<file path="src/rtl/seq_mul_unit.sv">
// seq_mul_unit: iterative shift-add multiplier (MUL / UMULL / SMULL) with
// valid/ready handshakes on the request and result sides. It produces a
// 2*WIDTH result and NZCV flags.
// Optional feature macro: SEQ_MUL_ACCUM_EN. When defined, op[2] selects a
// multiply-accumulate that adds {acc_hi,acc_lo} in an extra ACC cycle.
module seq_mul_unit #(
    parameter int WIDTH          = 32,
    parameter int BITS_PER_CYCLE = 1
) (
    input  logic             clk,
    input  logic             reset,
    input  logic             in_valid,
    output logic             in_ready,
    input  logic [2:0]       op,
    input  logic [WIDTH-1:0] a,
    input  logic [WIDTH-1:0] b,
    input  logic [WIDTH-1:0] acc_hi,
    input  logic [WIDTH-1:0] acc_lo,
    output logic             out_valid,
    input  logic             out_ready,
    output logic [WIDTH-1:0] result_lo,
    output logic [WIDTH-1:0] result_hi,
    output logic [3:0]       flags
);

    localparam int N  = WIDTH / BITS_PER_CYCLE;
    localparam int DW = 2 * WIDTH;
    localparam int CW = $clog2(N + 1);

`ifdef SEQ_MUL_ACCUM_EN
    typedef enum logic [2:0] {
        S_IDLE = 3'd0,
        S_CALC = 3'd1,
        S_FIX  = 3'd2,
        S_ACC  = 3'd3,
        S_DONE = 3'd4
    } state_t;
`else
    typedef enum logic [2:0] {
        S_IDLE = 3'd0,
        S_CALC = 3'd1,
        S_FIX  = 3'd2,
        S_DONE = 3'd4
    } state_t;
`endif

    state_t r_state;
    state_t w_state_next;

    logic             r_in_ready;
    logic             r_out_valid;
    logic [WIDTH-1:0] r_result_lo;
    logic [WIDTH-1:0] r_result_hi;
    logic [3:0]       r_flags;

    logic [DW-1:0]    r_mcand;
    logic [WIDTH-1:0] r_mplier;
    logic [DW-1:0]    r_prod;
    logic [CW-1:0]    r_cnt;
    logic             r_neg;
    logic             r_long;

    logic             w_accept;
    logic             w_signed_in;
    logic             w_long_in;
    logic [WIDTH-1:0] w_a_mag;
    logic [WIDTH-1:0] w_b_mag;
    logic             w_calc_last;
    logic [DW-1:0]    w_step_sum;
    logic [DW-1:0]    w_fixed;
    logic [DW-1:0]    w_final;
    logic             w_final_load;

`ifdef SEQ_MUL_ACCUM_EN
    logic             r_accum;
    logic [DW-1:0]    r_addend;
`else
    logic             w_unused_acc;
    assign w_unused_acc = ^{op[2], acc_hi, acc_lo};
`endif

    // N/Z flags come from the 2W result for long ops and the low word for MUL; C and V are always 0.
    function automatic logic [3:0] calc_flags(input logic is_long, input logic [DW-1:0] v);
        logic n;
        logic z;
        if (is_long) begin
            n = v[DW-1];
            z = (v == DW'(0));
        end else begin
            n = v[WIDTH-1];
            z = (v[WIDTH-1:0] == WIDTH'(0));
        end
        return {n, z, 2'b00};
    endfunction

    assign w_accept    = in_valid && r_in_ready;
    assign w_signed_in = (op[1:0] == 2'b10);
    assign w_long_in   = (op[1:0] == 2'b01) || (op[1:0] == 2'b10);
    assign w_calc_last = (r_cnt == CW'(N - 1));

    // Operand magnitudes: SMULL multiplies absolute values; the most negative value maps exactly to 2^(W-1).
    always_comb begin
        w_a_mag = a;
        w_b_mag = b;
        if (w_signed_in && a[WIDTH-1]) begin
            w_a_mag = ~a + WIDTH'(1);
        end else begin
            w_a_mag = a;
        end
        if (w_signed_in && b[WIDTH-1]) begin
            w_b_mag = ~b + WIDTH'(1);
        end else begin
            w_b_mag = b;
        end
    end

    // One CALC step: add the shifted multiplicand for each of the low BITS_PER_CYCLE multiplier bits.
    always_comb begin
        w_step_sum = r_prod;
        for (int j = 0; j < BITS_PER_CYCLE; j++) begin
            if (r_mplier[j]) begin
                w_step_sum = w_step_sum + (r_mcand << j);
            end else begin
                w_step_sum = w_step_sum;
            end
        end
    end

    // Sign correction applied in FIX, plus selection of the value that lands in the result registers.
    always_comb begin
        w_fixed      = r_neg ? (~r_prod + DW'(1)) : r_prod;
        w_final      = w_fixed;
        w_final_load = 1'b0;
`ifdef SEQ_MUL_ACCUM_EN
        if (r_state == S_ACC) begin
            w_final      = r_prod + r_addend;
            w_final_load = 1'b1;
        end else if (r_state == S_FIX) begin
            w_final      = w_fixed;
            w_final_load = !r_accum;
        end else begin
            w_final      = w_fixed;
            w_final_load = 1'b0;
        end
`else
        if (r_state == S_FIX) begin
            w_final_load = 1'b1;
        end else begin
            w_final_load = 1'b0;
        end
`endif
    end

    // FSM state register.
    always_ff @(posedge clk or negedge reset) begin
        if (!reset) begin
            r_state <= S_IDLE;
        end else begin
            r_state <= w_state_next;
        end
    end

    // FSM next-state logic.
    always_comb begin
        w_state_next = r_state;
        case (r_state)
            S_IDLE: begin
                if (w_accept) begin
                    w_state_next = S_CALC;
                end else begin
                    w_state_next = S_IDLE;
                end
            end
            S_CALC: begin
                if (w_calc_last) begin
                    w_state_next = S_FIX;
                end else begin
                    w_state_next = S_CALC;
                end
            end
            S_FIX: begin
`ifdef SEQ_MUL_ACCUM_EN
                if (r_accum) begin
                    w_state_next = S_ACC;
                end else begin
                    w_state_next = S_DONE;
                end
`else
                w_state_next = S_DONE;
`endif
            end
`ifdef SEQ_MUL_ACCUM_EN
            S_ACC: begin
                w_state_next = S_DONE;
            end
`endif
            S_DONE: begin
                if (out_ready) begin
                    w_state_next = S_IDLE;
                end else begin
                    w_state_next = S_DONE;
                end
            end
            default: begin
                w_state_next = S_IDLE;
            end
        endcase
    end

    // Handshake outputs registered from the next state so they track the FSM without combinational paths.
    always_ff @(posedge clk or negedge reset) begin
        if (!reset) begin
            r_in_ready  <= 1'b1;
            r_out_valid <= 1'b0;
        end else begin
            r_in_ready  <= (w_state_next == S_IDLE);
            r_out_valid <= (w_state_next == S_DONE);
        end
    end

    // Datapath: capture operands at handshake, then shift-add through CALC.
    always_ff @(posedge clk or negedge reset) begin
        if (!reset) begin
            r_mcand  <= '0;
            r_mplier <= '0;
            r_prod   <= '0;
            r_cnt    <= '0;
            r_neg    <= 1'b0;
            r_long   <= 1'b0;
`ifdef SEQ_MUL_ACCUM_EN
            r_accum  <= 1'b0;
            r_addend <= '0;
`endif
        end else begin
            case (r_state)
                S_IDLE: begin
                    if (w_accept) begin
                        r_mcand  <= {{WIDTH{1'b0}}, w_a_mag};
                        r_mplier <= w_b_mag;
                        r_prod   <= '0;
                        r_cnt    <= '0;
                        r_neg    <= w_signed_in && (a[WIDTH-1] ^ b[WIDTH-1]);
                        r_long   <= w_long_in;
`ifdef SEQ_MUL_ACCUM_EN
                        r_accum  <= op[2];
                        r_addend <= {acc_hi, acc_lo};
`endif
                    end
                end
                S_CALC: begin
                    r_prod   <= w_step_sum;
                    r_mcand  <= r_mcand << BITS_PER_CYCLE;
                    r_mplier <= r_mplier >> BITS_PER_CYCLE;
                    r_cnt    <= r_cnt + CW'(1);
                end
                S_FIX: begin
                    r_prod <= w_fixed;
                end
                default: begin
                    r_prod <= r_prod;
                end
            endcase
        end
    end

    // Result and flag registers update only on entry to DONE and otherwise hold.
    always_ff @(posedge clk or negedge reset) begin
        if (!reset) begin
            r_result_lo <= '0;
            r_result_hi <= '0;
            r_flags     <= 4'b0000;
        end else if (w_final_load) begin
            r_result_lo <= w_final[WIDTH-1:0];
            r_result_hi <= r_long ? w_final[DW-1:WIDTH] : {WIDTH{1'b0}};
            r_flags     <= calc_flags(r_long, w_final);
        end
    end

    assign in_ready  = r_in_ready;
    assign out_valid = r_out_valid;
    assign result_lo = r_result_lo;
    assign result_hi = r_result_hi;
    assign flags     = r_flags;

endmodule

</file>
<file path="config.mk">
export PLATFORM = ihp-sg13g2
export DESIGN_NAME = seq_mul_unit
export DESIGN_NICKNAME = d
export VERILOG_FILES = /design/src/rtl/seq_mul_unit.sv
export SDC_FILE = /design/constraint.sdc
export NUM_CORES = 1
export LEC_CHECK = 0
export BUFFER_PORTS_ARGS = -buffer_cell sg13g2_buf_2
export CAP_MARGIN = 20
export CORE_MARGIN = 18
export CORE_UTILIZATION = 35
export DETAILED_ROUTE_END_ITERATION = 10
export PLACE_DENSITY = 0.49
export SKIP_CTS_REPAIR_TIMING = 1
export SYNTH_ARGS = -nofsm -noshare
export SYNTH_HDL_FRONTEND = slang
export SYNTH_SLANG_ARGS = --single-unit
export TNS_END_PERCENT = 5
</file>
<file path="constraint.sdc">
create_clock -name clk -period 3.82 [get_ports clk]
set_clock_uncertainty 0.1 [all_clocks]
set_input_delay 0.955 -clock clk [delete_from_list [all_inputs] [get_ports clk]]
set_output_delay 0.955 -clock clk [all_outputs]
set_load 0.05 [all_outputs]
</file>
==> flow_summary.json, run 1 <==
{
  "ys_types": 33,
  "area_growth_pct": 8.81,
  "grt_antenna_before_repair": 0,
  "power.static_leakage_uw": 3.50,
  "setup_violations": 0,
  "reg2reg_slack_ns": 0.31,
  "die_y_um": 332,
  "finalSetupTns_ns": 0,
  "dieArea_um2": 110000,
  "fin_area_um2": 33400,
  "hold_path.class": "flip-flop to flip-flop",
  "place_area_um2": 31500,
  "drc": 0,
  "crit_chain": "buf_2 -> nor4_2 -> nand3_1 -> or4_1 -> or4_1 -> or4_1 -> nor4_2 -> nand2b_1 -> nor3_1 -> nand2b_1 -> nor3_1 -> nor2b_1 -> nand2b_1 -> or3_1 -> nor3_1 -> o21ai_1 -> o21ai_1",
  "fillers": 5657,
  "grt_start_max_net_pins": 9,
  "drtAntennaViolNets": 0,
  "power_frac_seq": 0.433,
  "worstPathRequired_ns": 3.85,
  "rsz0062_at_grt": "no",
  "drv_fanout": 0,
  "cts_tree": "done",
  "htree_levels": 3,
  "synth_seq_cells": 238,
  "p_int_uw": 7370,
  "clock-root-buffer": "buf_16",
  "slew-limit-headroom": 0.804,
  "synth_area_um2": 30700,
  "critPathLaunchType": "input pin",
  "die_w_um": 332,
  "wire_per_inst_um": 30.3,
  "clk_path_buf_depth": 3,
  "layout_common_cells": "o21ai_1 (352), dfrbpq_1 (238), buf_1 (232)",
  "powerDensity_nw_per_um2": 338,
  "max_freq_mhz": 284,
  "r2r_cells": 17,
  "ir_drop_mv": 14.9,
  "cp-startpoint": "a[0]",
  "combPwrFrac": 0.357,
  "seq_area_um2": 11700,
  "max_stage_delay_ns": 0.24,
  "place.gp.congestion": 0.509,
  "ys_warn_count": 1,
  "power.share.switching": 0.347,
  "drt_iter0_drc": 1005,
  "grt_pass1_vias": 15700,
  "start_util": 0.352,
  "regToRegEndpoint": "r_prod[55]$_DFFE_PN0P_",
  "wl_metal2_um": 34700,
  "slew_violations": 0,
  "grt_pass1_wl_um": 110000,
  "clockPowerShare": 0.211,
  "worst_pin_slew_ns": 0.491,
  "cp-end-kind": "flip-flop",
  "metal3_length_um": 35700,
  "slowest_stage": "or4_1",
  "vias": 15600,
  "mostFrequentLayoutCell": "o21ai_1",
  "rows": 78,
  "status": "complete, no violations",
  "routed_wl_um": 72300,
  "vias_per_cell": 6.54,
  "numCtsBuffers": 39,
  "period_share": 0.922,
  "nets": 2522,
  "dp_hpwl_um": 57800,
  "crit_path_end": "r_mcand[31]$_DFFE_PN0P_",
  "multi_input_area_um2": 16500,
  "firstDrtPassIters": 5,
  "max-cap-violations": 0,
  "r2r-start": "r_mcand[0]$_DFFE_PN0P_",
  "grt_use_total": 0.0840,
  "n_tap_cell": 0,
  "ys.flop_type": "dfrbpq_1",
  "port_buffers": 137,
  "timing_hold_violations_final": 0,
  "core_area_um2": 87200,
  "crit_fanout": 5,
  "ios": 205,
  "clk_latency_ns": 0.27,
  "seq_area_frac_synth": 0.380,
  "p_sw_uw": 3920,
  "overflow": 0,
  "syn_inst": 2252,
  "num_antenna_cells": 0,
  "clk_pin_slew_ns": 0.03,
  "path_class": "input pin to flip-flop",
  "drive_gt1_frac": 0.0812,
  "avgSynthCellArea_um2": 13.6,
  "wl_metal4_um": 1840,
  "finalCriticalPeriod_ns": 3.52,
  "worst_ep_arrival_time_ns": 3.56,
  "cts.sinks": 238
}
==> power groups by stage <==
stage	sequential (uW)	combinational [uW]	clock [uW]
after floorplan	4460	3290	0
after detailed placement	4910	4000	0
after CTS	4890	4030	2410
after global placement	4910	3940	0
after global routing	4970	4500	2510
final	4890	4030	2380
==> cell type report <==
cell class / instances / share of cell area
sequential: 238 / 0.349
multi-input combinational: 1658 / 0.494
timing repair buffer: 373 / 0.0888
clock inverter: 1 / 0.000217
clock buffer: 41 / 0.0556
inverter: 75 / 0.0122
tie: 2 / 0.000434
==> worst min-delay path by stage <==
stage	from	endpoint	slack [ns]	depth (start not counted)
after floorplan	r_cnt[5]$_DFFE_PN0P_	r_state[1]$_DFF_PN0_	0.16	1
after global placement	r_cnt[5]$_DFFE_PN0P_	r_state[1]$_DFF_PN0_	0.17	1
after detailed placement	result_lo[2]$_DFFE_PN0P_	result_lo[2]$_DFFE_PN0P_	0.18	2
after CTS	result_lo[2]$_DFFE_PN0P_	result_lo[2]$_DFFE_PN0P_	0.18	2
after global routing	result_lo[28]$_DFFE_PN0P_	result_lo[28]$_DFFE_PN0P_	0.20	2
final	result_lo[10]$_DFFE_PN0P_	result_lo[10]$_DFFE_PN0P_	0.18	2
==> kinds of logic (layout without fill, tap and decap cells) <==
logic type	Yosys count	count (layout)	share of synthesized area
xor+xnor	225	225	0.106
buf+inv	355	490	0.0832
other cells	1	2	0.000236
simple gates	757	757	0.211
flops	238	238	0.380
mux	3	3	0.00177
compound gates	673	673	0.218
==> metal layers <==
metal,GRT usage,share of wire,vias up
Metal1,-,-,8100
Metal5,0,0.0016,-
Metal2,0.188,0.48,7168
Metal3,0.150,0.49,338
Metal4,0.000574,0.025,6
==> critical path: cells and delay by family <==
family	cells	cell delay, ns
AO/OA/AOI/OAI	2	0.21
AND/OR/NAND/NOR	14	2.29
buffers and inverters	1	0.08
==> flip-flops by register name, indices dropped and copies added, names as in the netlist <==
name and flops:
result_lo 32, out_valid 1, r_mplier 32, result_hi 32, r_mcand 64, in_ready 1, r_long 1, r_neg 1
r_state 2, r_prod 64, r_cnt 6, flags 2
==> through the flow <==
stage | setup WS [ns] | std cells | hold WS (ns) | utilization | total power [uW]
finish | 0.299 | 2388 | 0.181 | 0.383 | 11300
global route | 0.0138 | 2388 | 0.196 | 0.383 | 12000
detailed placement | 0.00949 | 2345 | 0.175 | 0.362 | 8920
global placement | 0.0657 | 2345 | 0.170 | 0.362 | 8850
floorplan | 0.276 | 2253 | 0.159 | - | 7750
CTS | 0.159 | 2387 | 0.183 | 0.383 | 11300
==> synthesized netlist by cell type (41+ instances only) <==
master    instances  area, um2
and2_1           41        372
inv_1            75        408
nand3_1          52        472
xnor2_1         139       2020
nand2_1         210       1520
nor2_1          177       1280
a22oi_1         106       1150
buf_1           256       1860
o21ai_1         352       3190
nand2b_1         48        435
nor3_1           91        826
dfrbpq_1        238      11700
xor2_1           86       1250
a21oi_1         121       1100
a21o_1           66        838
Power figures use the tool's default switching activity.
==> run 2, diff against run 1 <==
Settings changed: CORE_UTILIZATION 35 to 60, PLACE_DENSITY 0.49 to 0.8.
==> flow_summary.json, run 2 (synthesized netlist as in run 1, its figures left out) <==
{
  "worst_pin_slew_ns": 0.477,
  "clk_path_buf_depth": 3,
  "critPathLaunchType": "input pin",
  "dp.cells": 2331,
  "place.gp.congestion": 0.533,
  "final_cells": 2374,
  "dieArea_um2": 68800,
  "whs_ns": 0.178,
  "clk_latency_ns": 0.30,
  "num_antenna_cells": 0,
  "setup_violations": 0,
  "die_w_um": 262,
  "htree_levels": 3,
  "setup_slack_ns": 0.329,
  "hold_path.class": "flip-flop to flip-flop",
  "grt_start_max_net_pins": 9,
  "status": "complete, no violations",
  "timing_hold_violations_final": 0,
  "pre_cts_slack_ns": 0.0678,
  "grt_pass1_wl_um": 102000,
  "reg2reg_slack_ns": 0.38,
  "worst_ep_arrival_time_ns": 3.56,
  "port_buffers": 137,
  "top_regs": "r_mcand x64, r_prod x64",
  "core_area_um2": 50300,
  "powerDensity_nw_per_um2": 332,
  "start_util": 0.611,
  "layout_common_cells": "o21ai_1 (352), dfrbpq_1 (238), buf_1 (220)",
  "crit_fanout": 5,
  "numCtsBuffers": 39,
  "period_share": 0.914,
  "drt_iter0_drc": 1100,
  "drtAntennaViolNets": 0,
  "clock-root-buffer": "buf_8",
  "routed_wl_um": 64300,
  "power.static_leakage_uw": 1.27,
  "firstDrtPassIters": 5,
  "grt_pass1_vias": 15700,
  "ios": 205,
  "die_y_um": 262,
  "dp_hpwl_um": 50500,
  "fin_area_um2": 33100,
  "finalCriticalPeriod_ns": 3.49,
  "place_area_um2": 31400,
  "rsz0062_at_grt": "no",
  "wl_metal4_um": 3920,
  "worstPathRequired_ns": 3.89,
  "cts_tree": "done",
  "finalSetupTns_ns": 0,
  "rows": 59,
  "cp-end-kind": "flip-flop",
  "slew-limit-headroom": 0.810,
  "wl_metal2_um": 30900,
  "overflow": 0,
  "wire_per_inst_um": 27.1,
  "cts.sinks": 238,
  "vias": 16000,
  "grt_antenna_before_repair": 0,
  "max_freq_mhz": 286,
  "slew_violations": 0,
  "n_tap_cell": 0,
  "clk_pin_slew_ns": 0.02,
  "nets": 2508,
  "vias_per_cell": 6.75,
  "grt_use_total": 0.121,
  "drc": 0,
  "ir_drop_mv": 8.12,
  "drv_fanout": 0,
  "metal3_length_um": 29500,
  "area_growth_pct": 7.77,
  "path_class": "input pin to flip-flop",
  "drive_gt1_frac": 0.0805,
  "max-cap-violations": 0,
  "mostFrequentLayoutCell": "o21ai_1"
}
[run 2: cell types whose count changed in the layout (fill, tap and decap cells not counted)]
cell,change
buf_4,-1
buf_1,-12
nor4_2,-1
buf_8,+9
buf_16,-9
buf_2,-1
nor4_1,+1
[run 2: stage by stage]
stage	power [uW]	util
2_1_floorplan	7750	-
3_3_place_gp	8600	0.625
3_5_place_dp	8760	0.625
4_1_cts	10900	0.658
5_1_grt	11600	0.658
6_report	11000	0.658
[run 2: final timing paths]
check                                          startpoint                        end  depth (start not counted)
worst min register to register  result_lo[24]$_DFFE_PN0P_  result_lo[24]$_DFFE_PN0P_                          2
worst min-delay path            result_lo[24]$_DFFE_PN0P_  result_lo[24]$_DFFE_PN0P_                          2
max in group asynchronous                           reset   result_hi[7]$_DFFE_PN0P_                          5
worst max-delay path                                 b[0]   r_mplier[31]$_DFFE_PN0P_                         17
min in group asynchronous                           reset   result_lo[9]$_DFFE_PN0P_                          2
worst max register to register     r_mcand[8]$_DFFE_PN0P_     r_prod[60]$_DFFE_PN0P_                         17
[run 2: worst max-delay path: stages]
cell and delay (ns):
buf_2 0.09, nor4_2 0.21, nand4_1 0.22, or4_1 0.25
or4_1 0.22, nor3_2 0.09, nor2b_1 0.13, nor2b_1 0.21
nand3b_1 0.20, nor3_1 0.17, nand2b_1 0.14, nor3_1 0.15
nand2b_1 0.12, nor3_1 0.13, nor2b_1 0.13, o21ai_1 0.07
o21ai_1 0.08
[run 2: report_power, final]
part | internal [uW] | switching [uW]
Sequential | 4330 | 575
Clock | 1390 | 744
Combinational | 1460 | 2480
Total | 7180 | 3800
[run 2: cell type report]
class	instances	area, um2
clock buffers	41	1660
inverters	75	408
flip-flops and latches	238	11700
clock inverters	1	7.26
multi-input cells	1658	16500
repair buffers	359	2860
fillers	2521	17200
tie cells	2	14.5
[run 2: routing by layer]
| metal | up-vias | part of all wire | track usage |
|---|---|---|---|
| Metal5 | - | 0.000078 | 0 |
| Metal4 | 2 | 0.061 | 0.00898 |
| Metal3 | 606 | 0.46 | 0.195 |
| Metal2 | 7332 | 0.48 | 0.288 |
| Metal1 | 8081 | - | - |
==> run 3, diff against run 2 <==
Settings changed: PLACE_DENSITY 0.8 to not set, PLACE_DENSITY_LB_ADDON set to 0.15.
==> flow_summary.json, run 3 (synthesized netlist as in run 1, its figures left out) <==
{
  "place.gp.congestion": 0.527,
  "drt_iter0_drc": 1057,
  "fin_util": 0.659,
  "area_growth_pct": 7.86,
  "grtUsagemetal3": 0.204,
  "die_w_um": 262,
  "hold_path.class": "flip-flop to flip-flop",
  "cts.sinks": 238,
  "crit_fanout": 7,
  "mostFrequentLayoutCell": "o21ai_1",
  "finalSetupTns_ns": 0,
  "grt_start_max_net_pins": 9,
  "slew-limit-headroom": 0.811,
  "top_usage_layer": "Metal2",
  "grt_pass1_wl_um": 101000,
  "status": "complete, no violations",
  "rsz0062_at_grt": "yes",
  "powerDensity_nw_per_um2": 331,
  "power.static_leakage_uw": 1.25,
  "clk_pin_slew_ns": 0.03,
  "overflow": 0,
  "crit_chain": "nor4_2 -> nand4_1 -> nor4_2 -> nand4_1 -> or4_1 -> or2_1 -> nand2b_1 -> or4_1 -> or2_1 -> o21ai_1 -> nand2_1 -> o21ai_1 -> and4_1 -> nand4_1 -> or4_1 -> nand2_1",
  "htree_levels": 3,
  "firstDrtPassIters": 8,
  "clk_path_buf_depth": 3,
  "drc": 0,
  "nets": 2512,
  "top_regs": "r_mcand x64, r_prod x64",
  "grt_pass1_vias": 15600,
  "layout_common_cells": "o21ai_1 (352), dfrbpq_1 (238), buf_1 (225)",
  "die_y_um": 262,
  "core_area_um2": 50300,
  "finalPower_uw": 11000,
  "wire_per_inst_um": 27.3,
  "num_antenna_cells": 0,
  "grt_use_total": 0.121,
  "ir_drop_mv": 7.41,
  "port_buffers": 137,
  "drive_gt1_frac": 0.0799,
  "start_util": 0.611,
  "clk_latency_ns": 0.30,
  "max_stage_delay_ns": 0.31,
  "worstPathRequired_ns": 3.89,
  "grt_antenna_before_repair": 0,
  "vias": 16000,
  "max-cap-violations": 0,
  "period_share": 0.930,
  "final_cells": 2378,
  "cts_tree": "done",
  "max_freq_mhz": 282,
  "clock-root-buffer": "buf_8",
  "dp_hpwl_um": 51500,
  "numCtsBuffers": 39,
  "rows": 59,
  "cp-end-kind": "flip-flop",
  "ios": 205,
  "timing_hold_violations_final": 0,
  "worst_pin_slew_ns": 0.473,
  "dp.cells": 2335,
  "slowest_stage": "or4_1",
  "n_tap_cell": 0,
  "dieArea_um2": 68800,
  "setup_violations": 0,
  "vias_per_cell": 6.71,
  "critPathLaunchType": "flip-flop",
  "drtAntennaViolNets": 0,
  "grt_use_metal2": 0.287,
  "grtUsagemetal4": 0.00257,
  "routed_wl_um": 64800,
  "path_class": "flip-flop to flip-flop",
  "drv_fanout": 0,
  "worst_ep_arrival_time_ns": 3.63,
  "slew_violations": 0,
  "finalCriticalPeriod_ns": 3.55
}
run 3: changes by cell type in the layout (fill, tap and decap cells not counted):
cell,previous run,this run
buf_2,139,138
buf_1,220,225
run 3: metal layers:
metal   vias up  wire length (um)
Metal1     8095                 -
Metal2     7287             31100
Metal5        -                18
Metal3      561             30600
Metal4        8              3040
run 3: metrics by stage:
stage | worst slack (ns) | instance area, um2 | hold WS [ns]
final | 0.269 | 33100 | 0.180
after global placement | 0.168 | 31500 | 0.172
after global routing | -0.0422 | 33100 | 0.193
after floorplan | 0.276 | 30700 | 0.159
after CTS | 0.203 | 33100 | 0.183
after detailed placement | 0.0440 | 31500 | 0.175
run 3: worst max-delay path, delay by kind of cell (launching register included):
family	cells	cell delay, ns
compound gates	2	0.27
simple gates	14	2.83
flops	1	0.24
run 3: worst paths after layout:
kind	startpoint	endpoint	slack, ns	depth (start not counted)
worst max-delay path	r_prod[1]$_DFFE_PN0P_	flags[2]$_DFFE_PN0P_	0.27	16
min in group asynchronous	reset	r_prod[23]$_DFFE_PN0P_	0.83	1
max in group asynchronous	reset	r_prod[52]$_DFFE_PN0P_	1.83	5
worst min register to register	result_hi[19]$_DFFE_PN0P_	result_hi[19]$_DFFE_PN0P_	0.18	2
worst min-delay path	result_hi[19]$_DFFE_PN0P_	result_hi[19]$_DFFE_PN0P_	0.18	2
worst max register to register	r_prod[1]$_DFFE_PN0P_	flags[2]$_DFFE_PN0P_	0.27	16
run 3: final cells by class:
class                           instances  area [um2]
Clock buffer                           41        1660
Clock inverter                          1        7.26
Fill cell                            2556       17200
Inverter                               75         408
Multi-Input combinational cell       1658       16500
Sequential cell                       238       11700
Tie cell                                2        14.5
Timing Repair Buffer                  363        2880
run 3: power by group:
part / total [uW] / switching [uW] / internal (uW)
clock: 2130 / 744 / 1390
sequential: 4910 / 582 / 4330
combinational: 3930 / 2470 / 1460
total: 11000 / 3800 / 7180
